--- src/rtl/res_station_bank.sv ---
// Reservation-station bank for one functional-unit class of the Tomasulo core.
// Holds dispatched ops, snoops the CDB for pending operands and issues ready entries round-robin.
module res_station_bank #(
  parameter int unsigned DATA_W   = 16,
  parameter int unsigned TAG_W    = 3,
  parameter int unsigned NUM_RS   = 2,
  parameter int unsigned OP_W     = 3,
  parameter int unsigned TAG_BASE = 1
) (
  input  logic              Clock,
  input  logic              Reset,
  input  logic              Disp_Valid,
  output logic              Disp_Ready,
  output logic [TAG_W-1:0]  Disp_Tag,
  input  logic [OP_W-1:0]   Disp_Op,
  input  logic [DATA_W-1:0] Disp_Vj,
  input  logic [DATA_W-1:0] Disp_Vk,
  input  logic [TAG_W-1:0]  Disp_Qj,
  input  logic [TAG_W-1:0]  Disp_Qk,
  input  logic              CDB_Valid,
  input  logic [TAG_W-1:0]  CDB_Tag,
  input  logic [DATA_W-1:0] CDB_Data,
  output logic              Exec_Valid,
  input  logic              Exec_Ready,
  output logic [OP_W-1:0]   Exec_Op,
  output logic [DATA_W-1:0] Exec_A,
  output logic [DATA_W-1:0] Exec_B,
  output logic [TAG_W-1:0]  Exec_Tag,
  output logic [NUM_RS-1:0] Busy
);

  localparam int unsigned IDX_W = (NUM_RS > 1) ? $clog2(NUM_RS) : 1;

  typedef enum logic [1:0] {ST_FREE, ST_WAIT, ST_READY, ST_ISSUED} rs_state_e;

  rs_state_e         st_q [NUM_RS];
  rs_state_e         st_d [NUM_RS];
  logic [OP_W-1:0]   op_q [NUM_RS];
  logic [OP_W-1:0]   op_d [NUM_RS];
  logic [DATA_W-1:0] vj_q [NUM_RS];
  logic [DATA_W-1:0] vj_d [NUM_RS];
  logic [DATA_W-1:0] vk_q [NUM_RS];
  logic [DATA_W-1:0] vk_d [NUM_RS];
  logic [TAG_W-1:0]  qj_q [NUM_RS];
  logic [TAG_W-1:0]  qj_d [NUM_RS];
  logic [TAG_W-1:0]  qk_q [NUM_RS];
  logic [TAG_W-1:0]  qk_d [NUM_RS];

  logic [IDX_W-1:0]  rr_q, rr_d;
  logic              exec_valid_q, exec_valid_d;
  logic [OP_W-1:0]   exec_op_q, exec_op_d;
  logic [DATA_W-1:0] exec_a_q, exec_a_d;
  logic [DATA_W-1:0] exec_b_q, exec_b_d;
  logic [TAG_W-1:0]  exec_tag_q, exec_tag_d;

  logic              disp_found;
  logic [IDX_W-1:0]  disp_idx;
  logic              issue_found;
  logic [IDX_W-1:0]  issue_sel;
  int unsigned       cand;
  logic              cdb_hit;

  assign cdb_hit    = CDB_Valid && (CDB_Tag != '0);
  assign Disp_Ready = disp_found;
  assign Exec_Valid = exec_valid_q;
  assign Exec_Op    = exec_op_q;
  assign Exec_A     = exec_a_q;
  assign Exec_B     = exec_b_q;
  assign Exec_Tag   = exec_tag_q;

  // Lowest-index free station takes the next dispatch
  always_comb begin
    disp_found = 1'b0;
    disp_idx   = '0;
    Disp_Tag   = '0;
    Busy       = '0;
    for (int unsigned i = 0; i < NUM_RS; i++) begin
      Busy[i] = (st_q[IDX_W'(i)] != ST_FREE);
      if (!disp_found && st_q[IDX_W'(i)] == ST_FREE) begin
        disp_found = 1'b1;
        disp_idx   = IDX_W'(i);
        Disp_Tag   = TAG_W'(TAG_BASE + i);
      end
    end
  end

  // First ready station at or after the round-robin pointer
  always_comb begin
    issue_found = 1'b0;
    issue_sel   = '0;
    cand        = 0;
    for (int unsigned k = 0; k < NUM_RS; k++) begin
      cand = 32'(rr_q) + k;
      if (cand >= NUM_RS) cand = cand - NUM_RS;
      if (!issue_found && st_q[IDX_W'(cand)] == ST_READY) begin
        issue_found = 1'b1;
        issue_sel   = IDX_W'(cand);
      end
    end
  end

  always_comb begin
    st_d         = st_q;
    op_d         = op_q;
    vj_d         = vj_q;
    vk_d         = vk_q;
    qj_d         = qj_q;
    qk_d         = qk_q;
    rr_d         = rr_q;
    exec_valid_d = exec_valid_q;
    exec_op_d    = exec_op_q;
    exec_a_d     = exec_a_q;
    exec_b_d     = exec_b_q;
    exec_tag_d   = exec_tag_q;

    // Operand snoop on waiting stations; own-tag broadcast retires issued ones
    for (int unsigned i = 0; i < NUM_RS; i++) begin
      if (st_q[IDX_W'(i)] == ST_WAIT && cdb_hit) begin
        if (qj_q[IDX_W'(i)] == CDB_Tag) begin
          vj_d[IDX_W'(i)] = CDB_Data;
          qj_d[IDX_W'(i)] = '0;
        end
        if (qk_q[IDX_W'(i)] == CDB_Tag) begin
          vk_d[IDX_W'(i)] = CDB_Data;
          qk_d[IDX_W'(i)] = '0;
        end
        if (qj_d[IDX_W'(i)] == '0 && qk_d[IDX_W'(i)] == '0) st_d[IDX_W'(i)] = ST_READY;
      end
      if (st_q[IDX_W'(i)] == ST_ISSUED && CDB_Valid && CDB_Tag == TAG_W'(TAG_BASE + i))
        st_d[IDX_W'(i)] = ST_FREE;
    end

    if (!exec_valid_q || Exec_Ready) begin
      exec_valid_d = issue_found;
      if (issue_found) begin
        exec_op_d          = op_q[issue_sel];
        exec_a_d           = vj_q[issue_sel];
        exec_b_d           = vk_q[issue_sel];
        exec_tag_d         = TAG_W'(TAG_BASE + 32'(issue_sel));
        st_d[issue_sel]    = ST_ISSUED;
        rr_d               = (32'(issue_sel) == NUM_RS - 1) ? '0 : issue_sel + IDX_W'(1);
      end
    end

    // Dispatch, capturing an operand broadcast in the same cycle
    if (Disp_Valid && disp_found) begin
      op_d[disp_idx] = Disp_Op;
      if (Disp_Qj != '0 && CDB_Valid && Disp_Qj == CDB_Tag) begin
        vj_d[disp_idx] = CDB_Data;
        qj_d[disp_idx] = '0;
      end else begin
        vj_d[disp_idx] = Disp_Vj;
        qj_d[disp_idx] = Disp_Qj;
      end
      if (Disp_Qk != '0 && CDB_Valid && Disp_Qk == CDB_Tag) begin
        vk_d[disp_idx] = CDB_Data;
        qk_d[disp_idx] = '0;
      end else begin
        vk_d[disp_idx] = Disp_Vk;
        qk_d[disp_idx] = Disp_Qk;
      end
      st_d[disp_idx] = (qj_d[disp_idx] == '0 && qk_d[disp_idx] == '0) ? ST_READY : ST_WAIT;
    end
  end

  always_ff @(posedge Clock) begin
    if (Reset) begin
      for (int unsigned i = 0; i < NUM_RS; i++) begin
        st_q[IDX_W'(i)] <= ST_FREE;
        op_q[IDX_W'(i)] <= '0;
        vj_q[IDX_W'(i)] <= '0;
        vk_q[IDX_W'(i)] <= '0;
        qj_q[IDX_W'(i)] <= '0;
        qk_q[IDX_W'(i)] <= '0;
      end
      rr_q         <= '0;
      exec_valid_q <= 1'b0;
      exec_op_q    <= '0;
      exec_a_q     <= '0;
      exec_b_q     <= '0;
      exec_tag_q   <= '0;
    end else begin
      for (int unsigned i = 0; i < NUM_RS; i++) begin
        st_q[IDX_W'(i)] <= st_d[IDX_W'(i)];
        op_q[IDX_W'(i)] <= op_d[IDX_W'(i)];
        vj_q[IDX_W'(i)] <= vj_d[IDX_W'(i)];
        vk_q[IDX_W'(i)] <= vk_d[IDX_W'(i)];
        qj_q[IDX_W'(i)] <= qj_d[IDX_W'(i)];
        qk_q[IDX_W'(i)] <= qk_d[IDX_W'(i)];
      end
      rr_q         <= rr_d;
      exec_valid_q <= exec_valid_d;
      exec_op_q    <= exec_op_d;
      exec_a_q     <= exec_a_d;
      exec_b_q     <= exec_b_d;
      exec_tag_q   <= exec_tag_d;
    end
  end

endmodule

--- config.mk ---
export PLATFORM = ihp-sg13g2
export DESIGN_NAME = res_station_bank
export DESIGN_NICKNAME = d
export VERILOG_FILES = /design/src/rtl/res_station_bank.sv
export SDC_FILE = /design/constraint.sdc
export NUM_CORES = 1
export LEC_CHECK = 0
export ABC_AREA = 1
export BUFFER_PORTS_ARGS = -buffer_cell sg13g2_buf_4
export CORE_MARGIN = 20
export CORE_UTILIZATION = 38
export DETAILED_ROUTE_END_ITERATION = 6
export GPL_TIMING_DRIVEN = 0
export PLACE_DENSITY = 0.59
export REMOVE_ABC_BUFFERS = 1
export SYNTH_ARGS = -nofsm -noshare
export SYNTH_HDL_FRONTEND = slang
export SYNTH_SLANG_ARGS = --single-unit
--- constraint.sdc ---
create_clock -name Clock -period 3.5 [get_ports Clock]
set_clock_uncertainty 0.15 [all_clocks]
set_input_delay 0.35 -clock Clock [delete_from_list [all_inputs] [get_ports Clock]]
set_output_delay 0.35 -clock Clock [all_outputs]
set_load 0.01 [all_outputs]
After elaboration in Yosys (flattened, before gate mapping)
Index checks and enable logic that the tools add are counted.
Cells by class
  divide/modulo/power cells: 0
  $lt $le $gt $ge: 8
  add/sub/neg operators: 5
  $mul: 0
  shift operators: 0
  multiplexer cells: 89
  reductions and logical operators: 37
  bitwise logic cells: 8
  equality and inequality tests: 14
Operators with widths (count)
  16-bit 2-to-1 mux: 15
  32-bit bitwise mux: 4
  32-bit 2-to-1 mux: 4
  3-bit 2-to-1 mux: 22
  6-bit 2-to-1 mux: 6
  2-bit 2-to-1 mux: 16
  1-bit logical AND: 19
  6-bit bitwise mux: 3
  3-bit equality test: 6
  3-bit zero test: 6
  16-bit demux with 1-bit select: 1
  6-bit bitwise AND: 2
  4-bit 2-to-1 mux: 3
  1-bit 2-to-1 mux: 11
  2-bit >= comparator, second input constant: 5
  3-bit nonzero test: 3
  2-bit equality test, second input constant: 4
  1-bit NOT with 2-bit output: 4
  6-bit NOT: 1
  4-bit bitwise mux: 1
  2-bit demux with 1-bit select: 2
  2-bit by 1-bit equality test with 1-bit output, second input constant: 2
  2-bit zero test: 2
  2-bit by 1-bit less-than comparator with 1-bit output, second input constant: 2
  13 further kinds: 17
Word-level totals
  bits in writable memories: 0
  memories kept: 0
  register bits after elaboration: 126
  bits of input ports: 65
  bits in latches: 0
  memory bits (read-only): 0

Longest topological paths before layout
Gate-level depths: netlist of run 1.
  depth in word-level cells: 22
  depth in mapped cells: 11
  depth with buffers taken out: 10

Worst setup path before layout of run 1
Ideal clock, no wire load.
  path kind: input to register
  start point: in CDB_Tag[0]
  end point: reg vk_q[25] in the netlist's numbering
  stages on the path: 9
  setup time: 0.126 ns
  slack: 2.125 ns
  arrival time: 1.099 ns
  required time: 3.224 ns
  path buffers: 3
  cell sequence: buf_8 > xor2_1 > nor3_1 > nand2_2 > buf_8 > buf_8 > nand2b_1 > nand3_1 > a21oi_1
On the way
  cells in the longest elaborated chain, start to end: 7
  elaborated cells on any way between the ends: 12
Ends and longest elaborated chain
  from (decl): RTL line 21  | input logic [TAG_W-1:0] CDB_Tag,
  3-bit nonzero test: RTL line 63  | assign cdb_hit = CDB_Valid && (CDB_Tag != '0);
  1-bit logical AND: RTL line 63
  1-bit logical AND: RTL line 118  | if (st_q[IDX_W'(i)] == ST_WAIT && cdb_hit) begin
  16-bit 2-to-1 mux: RTL line 118
  32-bit bitwise mux (on tied branches): RTL line 159, 156
  32-bit 2-to-1 mux: RTL line 155  | if (Disp_Qk != '0 && CDB_Valid && Disp_Qk == CDB_Tag) begin
  32-bit 2-to-1 mux *: RTL line 146  | if (Disp_Valid && disp_found) begin
  to (signal, indexed assignment): RTL line 187  | vk_q[IDX_W'(i)] <= vk_d[IDX_W'(i)];
  to (decl): RTL line 42  | logic [DATA_W-1:0] vk_q [NUM_RS];
Every way passes the cells marked *; elsewhere a longest branch is shown, timed or not.
A chain may end at the register's enable or synchronous reset.

Final worst setup path of run 1
  start point: reg st_q[2] in the netlist's numbering
  end point: reg vj_q[1] in the netlist's numbering
On the way
  cells in the longest elaborated chain, start to end: 13
  elaborated cells on any way between the ends: 17
Ends and longest elaborated chain
  from (decl): RTL line 36  | rs_state_e st_q [NUM_RS];
  from (signal, indexed assignment): RTL line 184  | st_q[IDX_W'(i)] <= st_d[IDX_W'(i)];
  2-bit zero test *: RTL line 79  | if (!disp_found && st_q[IDX_W'(i)] == ST_FREE) begin
  1-bit 2-to-1 mux *: RTL line 79
  1-bit zero test: RTL line 79
  1-bit logical AND: RTL line 79
  1-bit 2-to-1 mux: RTL line 79
  1-bit NOT with 2-bit output (implied by the code): RTL line 149, 152
  2-bit >= comparator (implied by the code) or 2-bit by 1-bit less-than comparator with 1-bit output (tied branches): RTL line 149, 152
  1-bit logical AND (implied by the code): RTL line 149, 152
  16-bit 2-to-1 mux (implied by the code): RTL line 149, 152
  16-bit demux with 1-bit select: RTL line 149, 152
  32-bit bitwise mux (on tied branches): RTL line 152, 149
  32-bit 2-to-1 mux: RTL line 148  | if (Disp_Qj != '0 && CDB_Valid && Disp_Qj == CDB_Tag) begin
  32-bit 2-to-1 mux *: RTL line 146
  to (signal, indexed assignment): RTL line 186  | vj_q[IDX_W'(i)] <= vj_d[IDX_W'(i)];
  to (decl): RTL line 40  | logic [DATA_W-1:0] vj_q [NUM_RS];
Marks and branches as above.

==> impl_metrics.ini, run 1 <==
[synthesis]
synth.avg_cell_area_um2 = 13.9
synth_top_cell_by_area = dfrbpq_1
synth.area.mux_share = 0
yosysMostFrequentCell = nand2_1
synth_ff_type = dfrbpq_1
netlist_instances = 1021
synth_warnings = 1
yosysSeqAreaShare = 0.429
synthXorXnorAreaFrac = 0.0154
synthSimpleGateAreaFrac = 0.248
synth_area_um2 = 14200
synth_compound_area_frac = 0.186
yosys-top-cells-count = nand2_1 (159), a21oi_1 (143), nand3_1 (126), dfrbpq_1 (124), o21ai_1 (103)
synth_top_area_frac = 0.429
synth-seq-cells = 124
ys_types = 29
synthTopCellsByArea = dfrbpq_1 (43%), a21oi_1 (9.2%), nand2_1 (8.2%)
synth_comb_area_leader = simple AND/OR/NAND/NOR gates

[floorplanning]
die_x_um = 233
fp.dieH_um = 233
start_util = 0.389
core_area_um2 = 36400
die_area_um2 = 54300
tap_cells = 0
pin_count = 110
core.rowCount = 50

[sta]
finalHoldViolCount = 0
slew_headroom = 0.869
drv_fanout = 1
grt_setup_unrepaired = no
min_period_ns = 2.37
tightest_slew_ns = 0.328
max_clock_freq_ghz = 0.423
setup_violations = 0
drv_slew = 0
period_share = 0.676

[clock_tree]
insertion_delay_ns = 0.37
cts_buffer_depth = 3
clk_pin_slew_worst_paths_ns = 0.03
cts_resized = 0
cts_setup_buffers = 0
root_buffer = buf_8
cts_tree = done
clkSinkCount = 124
hold_buffers = 3
htree_levels = 5
cts_buffers = 49

[detailed_routing]
firstDrtPassIters = 5
wl_per_cell_um = 29.2
vias = 7878
via_per_inst = 5.84
drc_errors = 0
drt-initial-drc-count = 459
drt.antenna.violating_nets = 0
wirelength_um = 39400

[critical_path]
slowest_delay_ns = 0.29
critPathMaxFanout = 8
start_kind = register
critical-path-top-delay-family = buffers and inverters
cp.arrival_ns = 2.45
cp_cell_sequence = nor2_2, nor2_2, buf_1, inv_4, buf_1, buf_1, nor2_2, buf_1, inv_2, buf_1, buf_1, nand3_1, a21oi_1
crit_path_end = vj_q[1]$_SDFF_PP0_
rrSetupSlack_ns = 1.13
cp.required_ns = 3.58
crit_cells = 13
path_buf_inv = 8
cp_common_cell = buf_1
crit_type = reg2reg
r2r-start = st_q[2]$_SDFF_PP0_
ff2ff_path_depth = 13
slowest_stage = buf_1
crit_start = st_q[2]$_SDFF_PP0_
timing.rr.end = vj_q[1]$_SDFF_PP0_
end_kind = register

[cells_and_area]
final_util = 0.493
fin_cells = 1348
n_antenna_cell = 0
final_net_count = 1411
drive_gt1_frac = 0.135
syn_to_final_growth_pct = 26.8

[global_routing]
grt_max_degree = 17
antenna_found_initial = 0
gr-total-overflow = 0
grt_pass1_wl_um = 58900
groute.usage.overall = 0.0967
grt_pass1_vias = 8047

[placement]
detailed_place_hpwl_um = 30100
place.gp.congestion = 0.525
dp_cells = 1292
io_buffers = 107

[outcome]
status = finished, violations left
violations = max-fanout violations

[job]
maxCapViolations = 0

[power]
peakVddDrop_v = 0.00508
p_per_area_nw_per_um2 = 280
p_leak_nw = 1240

[worst_hold_path]
hp-class = in2reg
cells in the final DEF (no fill, tap or decap), drive strengths merged:
cell         synthesis  final
buf                 90    286
nand2              164    164
a21oi              143    143
nand3              126    126
dfrbpq             124    124
tiehi                1    124
o21ai              103    103
inv                 91     95
nand2b              75     75
nor2                32     32
a22oi               29     29
nor3                12     12
xor2                11     11
nor2b                7      7
a221oi               6      6
xnor2                4      4
dlygate4sd3          0      3
tielo                1      2
or2                  1      1
nor4                 1      1
registers in the layout, indices dropped and copies added, names as in the netlist:
register	count
vj_q	32
vk_q	32
Exec_A	16
Exec_B	16
op_q	6
qj_q	6
qk_q	6
st_q	4
Exec_Op	3
Exec_Tag	1
Exec_Valid	1
rr_q	1
worst min-delay path by stage:
stage / start / depth (start not counted) / endpoint / slack, ns
2_1_floorplan: vk_q[16]$_SDFF_PP0_ / 2 / Exec_B[0]$_SDFFE_PP0P_ / 0.12
3_3_place_gp: vk_q[21]$_SDFF_PP0_ / 2 / Exec_B[5]$_SDFFE_PP0P_ / 0.14
3_5_place_dp: vk_q[30]$_SDFF_PP0_ / 2 / Exec_B[14]$_SDFFE_PP0P_ / 0.14
4_1_cts: Disp_Qk[1] / 3 / qk_q[4]$_SDFF_PP0_ / 0.01
5_1_grt: Disp_Qj[2] / 3 / qj_q[5]$_SDFF_PP0_ / 0.01
6_report: Disp_Qj[2] / 3 / qj_q[5]$_SDFF_PP0_ / 0.03
routing by layer:
metal | vias up | GRT usage | wire length, um
Metal5 | - | 0 | 72
Metal4 | 5 | 0.00410 | 1700
Metal3 | 230 | 0.161 | 18200
Metal2 | 3606 | 0.229 | 19400
Metal1 | 4037 | - | -
layout make-up:
type	count	area, um2
flip-flops and latches	124	6070
repair buffers	240	2550
fillers	2238	18400
inverters	91	526
clock buffers	49	1500
clock inverters	4	21.8
multi-input cells	714	6360
tie cells	126	914
worst register-to-register path, delay by kind of cell, from the launching register on:
family | cells | stage delay [ns]
compound gates | 1 | 0.10
buf+inv | 8 | 1.36
simple gates | 4 | 0.39
flops | 1 | 0.22
cell families after synthesis:
logic type                after synthesis
AOI/OAI and AO/OA                     281
xor gates and xnor gates               15
buffers and inverters                 181
DFF                                   124
other                                   2
and+or+nand+nor                       418
power by group:
group          total [mW]  switching [mW]  internal, mW
Clock                1.93           0.572          1.36
Combinational       0.892           0.558         0.334
Sequential           2.20          0.0583          2.14
Total                5.02            1.19          3.83
stage by stage:
stage / setup TNS, ns / setup WS, ns / hold WS (ns) / area, um2 / power (mW)
final: 0 / 1.13 / 0.0331 / 17900 / 5.02
after global routing: 0 / 0.956 / 0.0122 / 17900 / 5.20
after CTS: 0 / 1.11 / 0.0103 / 17900 / 5.02
after detailed placement: 0 / 0.827 / 0.141 / 16400 / 3.09
after global placement: -19.98 / -0.357 / 0.138 / 15400 / 3.03
after floorplan: 0 / 1.15 / 0.125 / 13900 / 2.69
Power figures use the tool's default switching activity.
==> run 2, diff against run 1 <==
==> constraint.sdc (replaced) <==
create_clock -name Clock -period 2.2 [get_ports Clock]
set_clock_uncertainty 0.15 [all_clocks]
set_input_delay 0.22 -clock Clock [delete_from_list [all_inputs] [get_ports Clock]]
set_output_delay 0.22 -clock Clock [all_outputs]
set_load 0.01 [all_outputs]
==> impl_metrics.ini, run 2 (synthesis gave the netlist of run 1 again) <==
[job]
maxCapViolations = 0

[critical_path]
rrSetupSlack_ns = 0.17
cp.arrival_ns = 2.16
critPathMaxFanout = 8
cp_common_cell = buf_1
crit_type = in2reg
timing.rr.end = Exec_A[11]$_SDFFE_PP0P_
end_kind = register
ff2ff_path_depth = 11
critical-path-top-delay-family = buffers and inverters
cp.required_ns = 2.29
r2r-start = st_q[0]$_SDFF_PP0_
crit_start = Disp_Qk[1]
path_buf_inv = 7
start_kind = input port
slowest_stage = dlygate4sd3_1
slowest_delay_ns = 0.37
cp_cell_sequence = dlygate4sd3_1, buf_4, xor2_1, nor3_2, nand2_2, buf_1, inv_2, buf_1, buf_1, buf_1, nand2_1, nand3_1, a21oi_1

[detailed_routing]
wirelength_um = 39900
via_per_inst = 5.72
metal2Wirelength_um = 20200
drc_errors = 0
drt-initial-drc-count = 491
wl_metal3_um = 18300
firstDrtPassIters = 5
wl_metal4_um = 1410
wl_per_cell_um = 28.5
vias = 8001
drt.antenna.violating_nets = 0

[worst_hold_path]
hp-class = in2reg
hold_end = vk_q[20]$_SDFF_PP0_
hp-start = Disp_Vk[4]
hold_depth = 5

[cells_and_area]
final_cell_mix = nand2_1 (159), a21oi_1 (143), nand3_1 (126)
fin_cells = 1400
final_common_cell = nand2_1
final_net_count = 1463
n_antenna_cell = 0
fillCellCount = 2187
reg_top3 = vj_q x32, vk_q x32
drive_gt1_frac = 0.145
syn_to_final_growth_pct = 33.1

[placement]
io_buffers = 107
dp_cells = 1292
detailed_place_hpwl_um = 30100
dp_slack_ns = -0.343
place.gp.congestion = 0.525

[clock_tree]
insertion_delay_ns = 0.37
htree_levels = 5
clkSinkCount = 124
clk_pin_slew_worst_paths_ns = 0.02
cts_tree = done
cts_buffer_depth = 3
cts_buffers = 49
root_buffer = buf_8

[global_routing]
groute.usage.overall = 0.0975
grt_pass1_wl_um = 59700
grt_pass1_vias = 8230
gr-total-overflow = 0
grt_max_degree = 17
antenna_found_initial = 0

[power]
report.power.total_mw = 8.07
p_per_area_nw_per_um2 = 428
peakVddDrop_v = 0.00807
p_leak_nw = 1210

[sta]
grt_setup_unrepaired = yes
drv_fanout = 1
min_period_ns = 2.07
tightest_slew_ns = 0.320
worst_slack_ns = 0.130
setup_violations = 0
drv_slew = 0
max_clock_freq_ghz = 0.483
slew_headroom = 0.872
period_share = 0.941
finalHoldViolCount = 0
worst_hold_slack_ns = 0.0120

[floorplanning]
tap_cells = 0
pin_count = 110
core.rowCount = 50
die_x_um = 233
core_area_um2 = 36400
die_area_um2 = 54300
start_util = 0.389
fp.dieH_um = 233

[outcome]
status = finished, violations left
violations = max-fanout violations
run 2: changes by cell type in the layout (fill, tap and decap cells not counted), sizes merged:
cell         previous run  this run
dlygate4sd3             3        55
run 2: tightest hold or removal path, stage by stage:
cell	delay (ns)
buf_4	0.06
inv_1	0.05
o21ai_1	0.07
nand3_1	0.04
a21oi_1	0.05
run 2: repair_timing:
item                                   4_1_cts  5_1_grt
setup endpoints to repair                   24       65
resized for setup                            8       12
endpoints found under the hold margin       76        0
setup buffers                                0        1
pin swaps                                    0        1
hold buffers                                55        0
run 2: area by class of cell:
class                      instances  area (um2)  area share
inverter                          91         526      0.0279
tie                              126         914      0.0485
multi-input combinational        714        6360       0.338
timing repair buffer             292        3440       0.183
clock buffer                      49        1500      0.0798
clock inverter                     4        21.8     0.00116
sequential                       124        6070       0.322
run 2: metal layers:
| layer | vias to the layer above | GRT usage | share of wire |
|---|---|---|---|
| Metal2 | 3653 | 0.235 | 0.51 |
| Metal3 | 209 | 0.161 | 0.46 |
| Metal4 | 0 | 0.00241 | 0.035 |
| Metal5 | - | 0 | 0 |
| Metal1 | 4139 | - | - |
run 2: worst max path at each step:
stage / depth (start not counted) / to
floorplan: 8 / qj_q[1]$_SDFF_PP0_
global placement: 8 / qj_q[1]$_SDFF_PP0_
detailed placement: 14 / vj_q[16]$_SDFF_PP0_
CTS: 14 / vj_q[16]$_SDFF_PP0_
global route: 11 / Exec_A[7]$_SDFFE_PP0P_
finish: 13 / vk_q[27]$_SDFF_PP0_
run 2: where the power goes:
| group | total (mW) | internal [mW] | switching (mW) |
|---|---|---|---|
| clock | 3.07 | 2.16 | 0.910 |
| sequential | 3.50 | 3.41 | 0.0927 |
| combinational | 1.50 | 0.595 | 0.902 |
| total | 8.07 | 6.16 | 1.90 |
run 2: through the flow:
stage               setup TNS [ns]  utilization  instance area, um2
finish                           0        0.518               18800
detailed placement          -10.54        0.450               16400
global placement           -151.97        0.424               15400
CTS                              0        0.517               18800
global route              -0.00520        0.518               18800
floorplan                    -3.75            -               13900
==> run 3, diff against run 2 <==
==> constraint.sdc (replaced) <==
create_clock -name Clock -period 2.1 [get_ports Clock]
set_clock_uncertainty 0.15 [all_clocks]
set_input_delay 0.21 -clock Clock [delete_from_list [all_inputs] [get_ports Clock]]
set_output_delay 0.21 -clock Clock [all_outputs]
set_load 0.01 [all_outputs]
==> impl_metrics.ini, run 3 (synthesis gave the netlist of run 1 again) <==
[detailed_routing]
wl_per_cell_um = 28.5
vias = 8011
firstDrtPassIters = 5
wirelength_um = 39900
drt.antenna.violating_nets = 0
drt-initial-drc-count = 450
drc_errors = 0
via_per_inst = 5.72

[floorplanning]
core.rowCount = 50
pin_count = 110
die_x_um = 233
die_area_um2 = 54300
start_util = 0.389
tap_cells = 0
fp.dieH_um = 233
core_area_um2 = 36400

[placement]
place.gp.congestion = 0.525
place_area_um2 = 16400
io_buffers = 107
detailed_place_hpwl_um = 30100
dp_slack_ns = -0.433

[clock_tree]
cts_tree = done
root_buffer = buf_8
clkSinkCount = 124
cts_buffers = 49
cts_buffer_depth = 3
insertion_delay_ns = 0.37
clk_pin_slew_worst_paths_ns = 0.03
htree_levels = 5

[global_routing]
grt_pass1_vias = 8235
grt_max_degree = 17
gr-total-overflow = 0
grt_pass1_wl_um = 59700
groute.usage.overall = 0.0975
antenna_found_initial = 0

[sta]
period_share = 0.952
tightest_slew_ns = 0.311
drv_fanout = 1
finalSetupTns_ns = 0
setup_violations = 0
min_period_ns = 2.00
slew_headroom = 0.876
grt_setup_unrepaired = no
worst_slack_ns = 0.100
max_clock_freq_ghz = 0.500
drv_slew = 0
finalHoldViolCount = 0

[worst_hold_path]
hp-start = Disp_Vj[10]
hp-class = in2reg

[critical_path]
cp_common_cell = buf_1
crit_type = in2reg
end_kind = register
r2r-start = st_q[2]$_SDFF_PP0_
slowest_delay_ns = 0.23
rrSetupSlack_ns = 0.17
critPathMaxFanout = 8
cp.required_ns = 2.19
slowest_stage = buf_2
start_kind = input port
crit_start = CDB_Tag[0]
cp.arrival_ns = 2.09
cp_cell_sequence = buf_4, buf_1, inv_2, o21ai_1, nor2_1, nand3_1, buf_1, buf_2, inv_4, buf_1, buf_2, buf_1, nand2_1, nand3_1, a21oi_1

[cells_and_area]
finish.instance_area_um2 = 18900
n_antenna_cell = 0
syn_to_final_growth_pct = 33.4
final_util = 0.519
final_cell_mix = nand2_1 (159), a21oi_1 (143), nand3_1 (126)
final_net_count = 1464
final_common_cell = nand2_1
reg_top3 = vj_q x32, vk_q x32
drive_gt1_frac = 0.151

[outcome]
status = finished, violations left
violations = max-fanout violations

[power]
report.power.total_mw = 8.46
p_per_area_nw_per_um2 = 448
peakVddDrop_v = 0.00846
p_leak_nw = 1200

[job]
maxCapViolations = 0
## run 3: cell types whose count changed in the layout (fill, tap and decap cells not counted)
cell | before | now
buf_1 | 109 | 102
buf_2 | 20 | 26
dlygate4sd3_1 | 55 | 57
nand2b_1 | 74 | 73
nand2b_2 | 1 | 2
nor2_1 | 27 | 26
nor2_2 | 5 | 6
## run 3: final cells by class
| cell class | count | area [um2] |
|---|---|---|
| flip-flops and latches | 124 | 6070 |
| tie cells | 126 | 914 |
| multi-input cells | 714 | 6370 |
| clock inverters | 4 | 21.8 |
| fillers | 2187 | 17500 |
| repair buffers | 293 | 3470 |
| clock buffers | 49 | 1500 |
| inverters | 91 | 526 |
## run 3: worst paths after layout
kind                                 end  depth (start not counted)
setup / recovery     vj_q[16]$_SDFF_PP0_                         15
hold / removal       vj_q[10]$_SDFF_PP0_                          5
setup reg to reg     vk_q[16]$_SDFF_PP0_                         11
hold reg to reg   Exec_A[9]$_SDFFE_PP0P_                          2
## run 3: report_power, final
group          internal, mW  switching, mW
sequential             3.57         0.0972
combinational         0.630          0.946
clock                  2.26          0.955
total                  6.46           2.00
## run 3: worst max-delay path: cells and delay by family
kind / cells / cell delay [ns]
buffers and inverters: 9 / 1.42
AOI/OAI and AO/OA: 2 / 0.19
and+or+nand+nor: 4 / 0.25
## run 3: per-layer routing
layer,wire length [um],global-route usage,up-vias
Metal4,1310,0.00241,2
Metal1,-,-,4140
Metal2,20400,0.235,3664
Metal5,15,0,-
Metal3,18200,0.161,205
## run 3: through the flow
step / cells / hold slack (ns)
after global routing: 1401 / 0.0225
final: 1401 / 0.0231
after global placement: 1162 / 0.138
after floorplan: 1055 / 0.113
after detailed placement: 1292 / 0.141
after CTS: 1401 / 0.0116
## run 3: repair_timing
item                                   CTS  global route
hold buffers                            57             0
pin swaps                                0             1
setup buffers                            0             1
resized for setup                       11            17
endpoints found under the hold margin   81             0
setup endpoints to repair               54            85
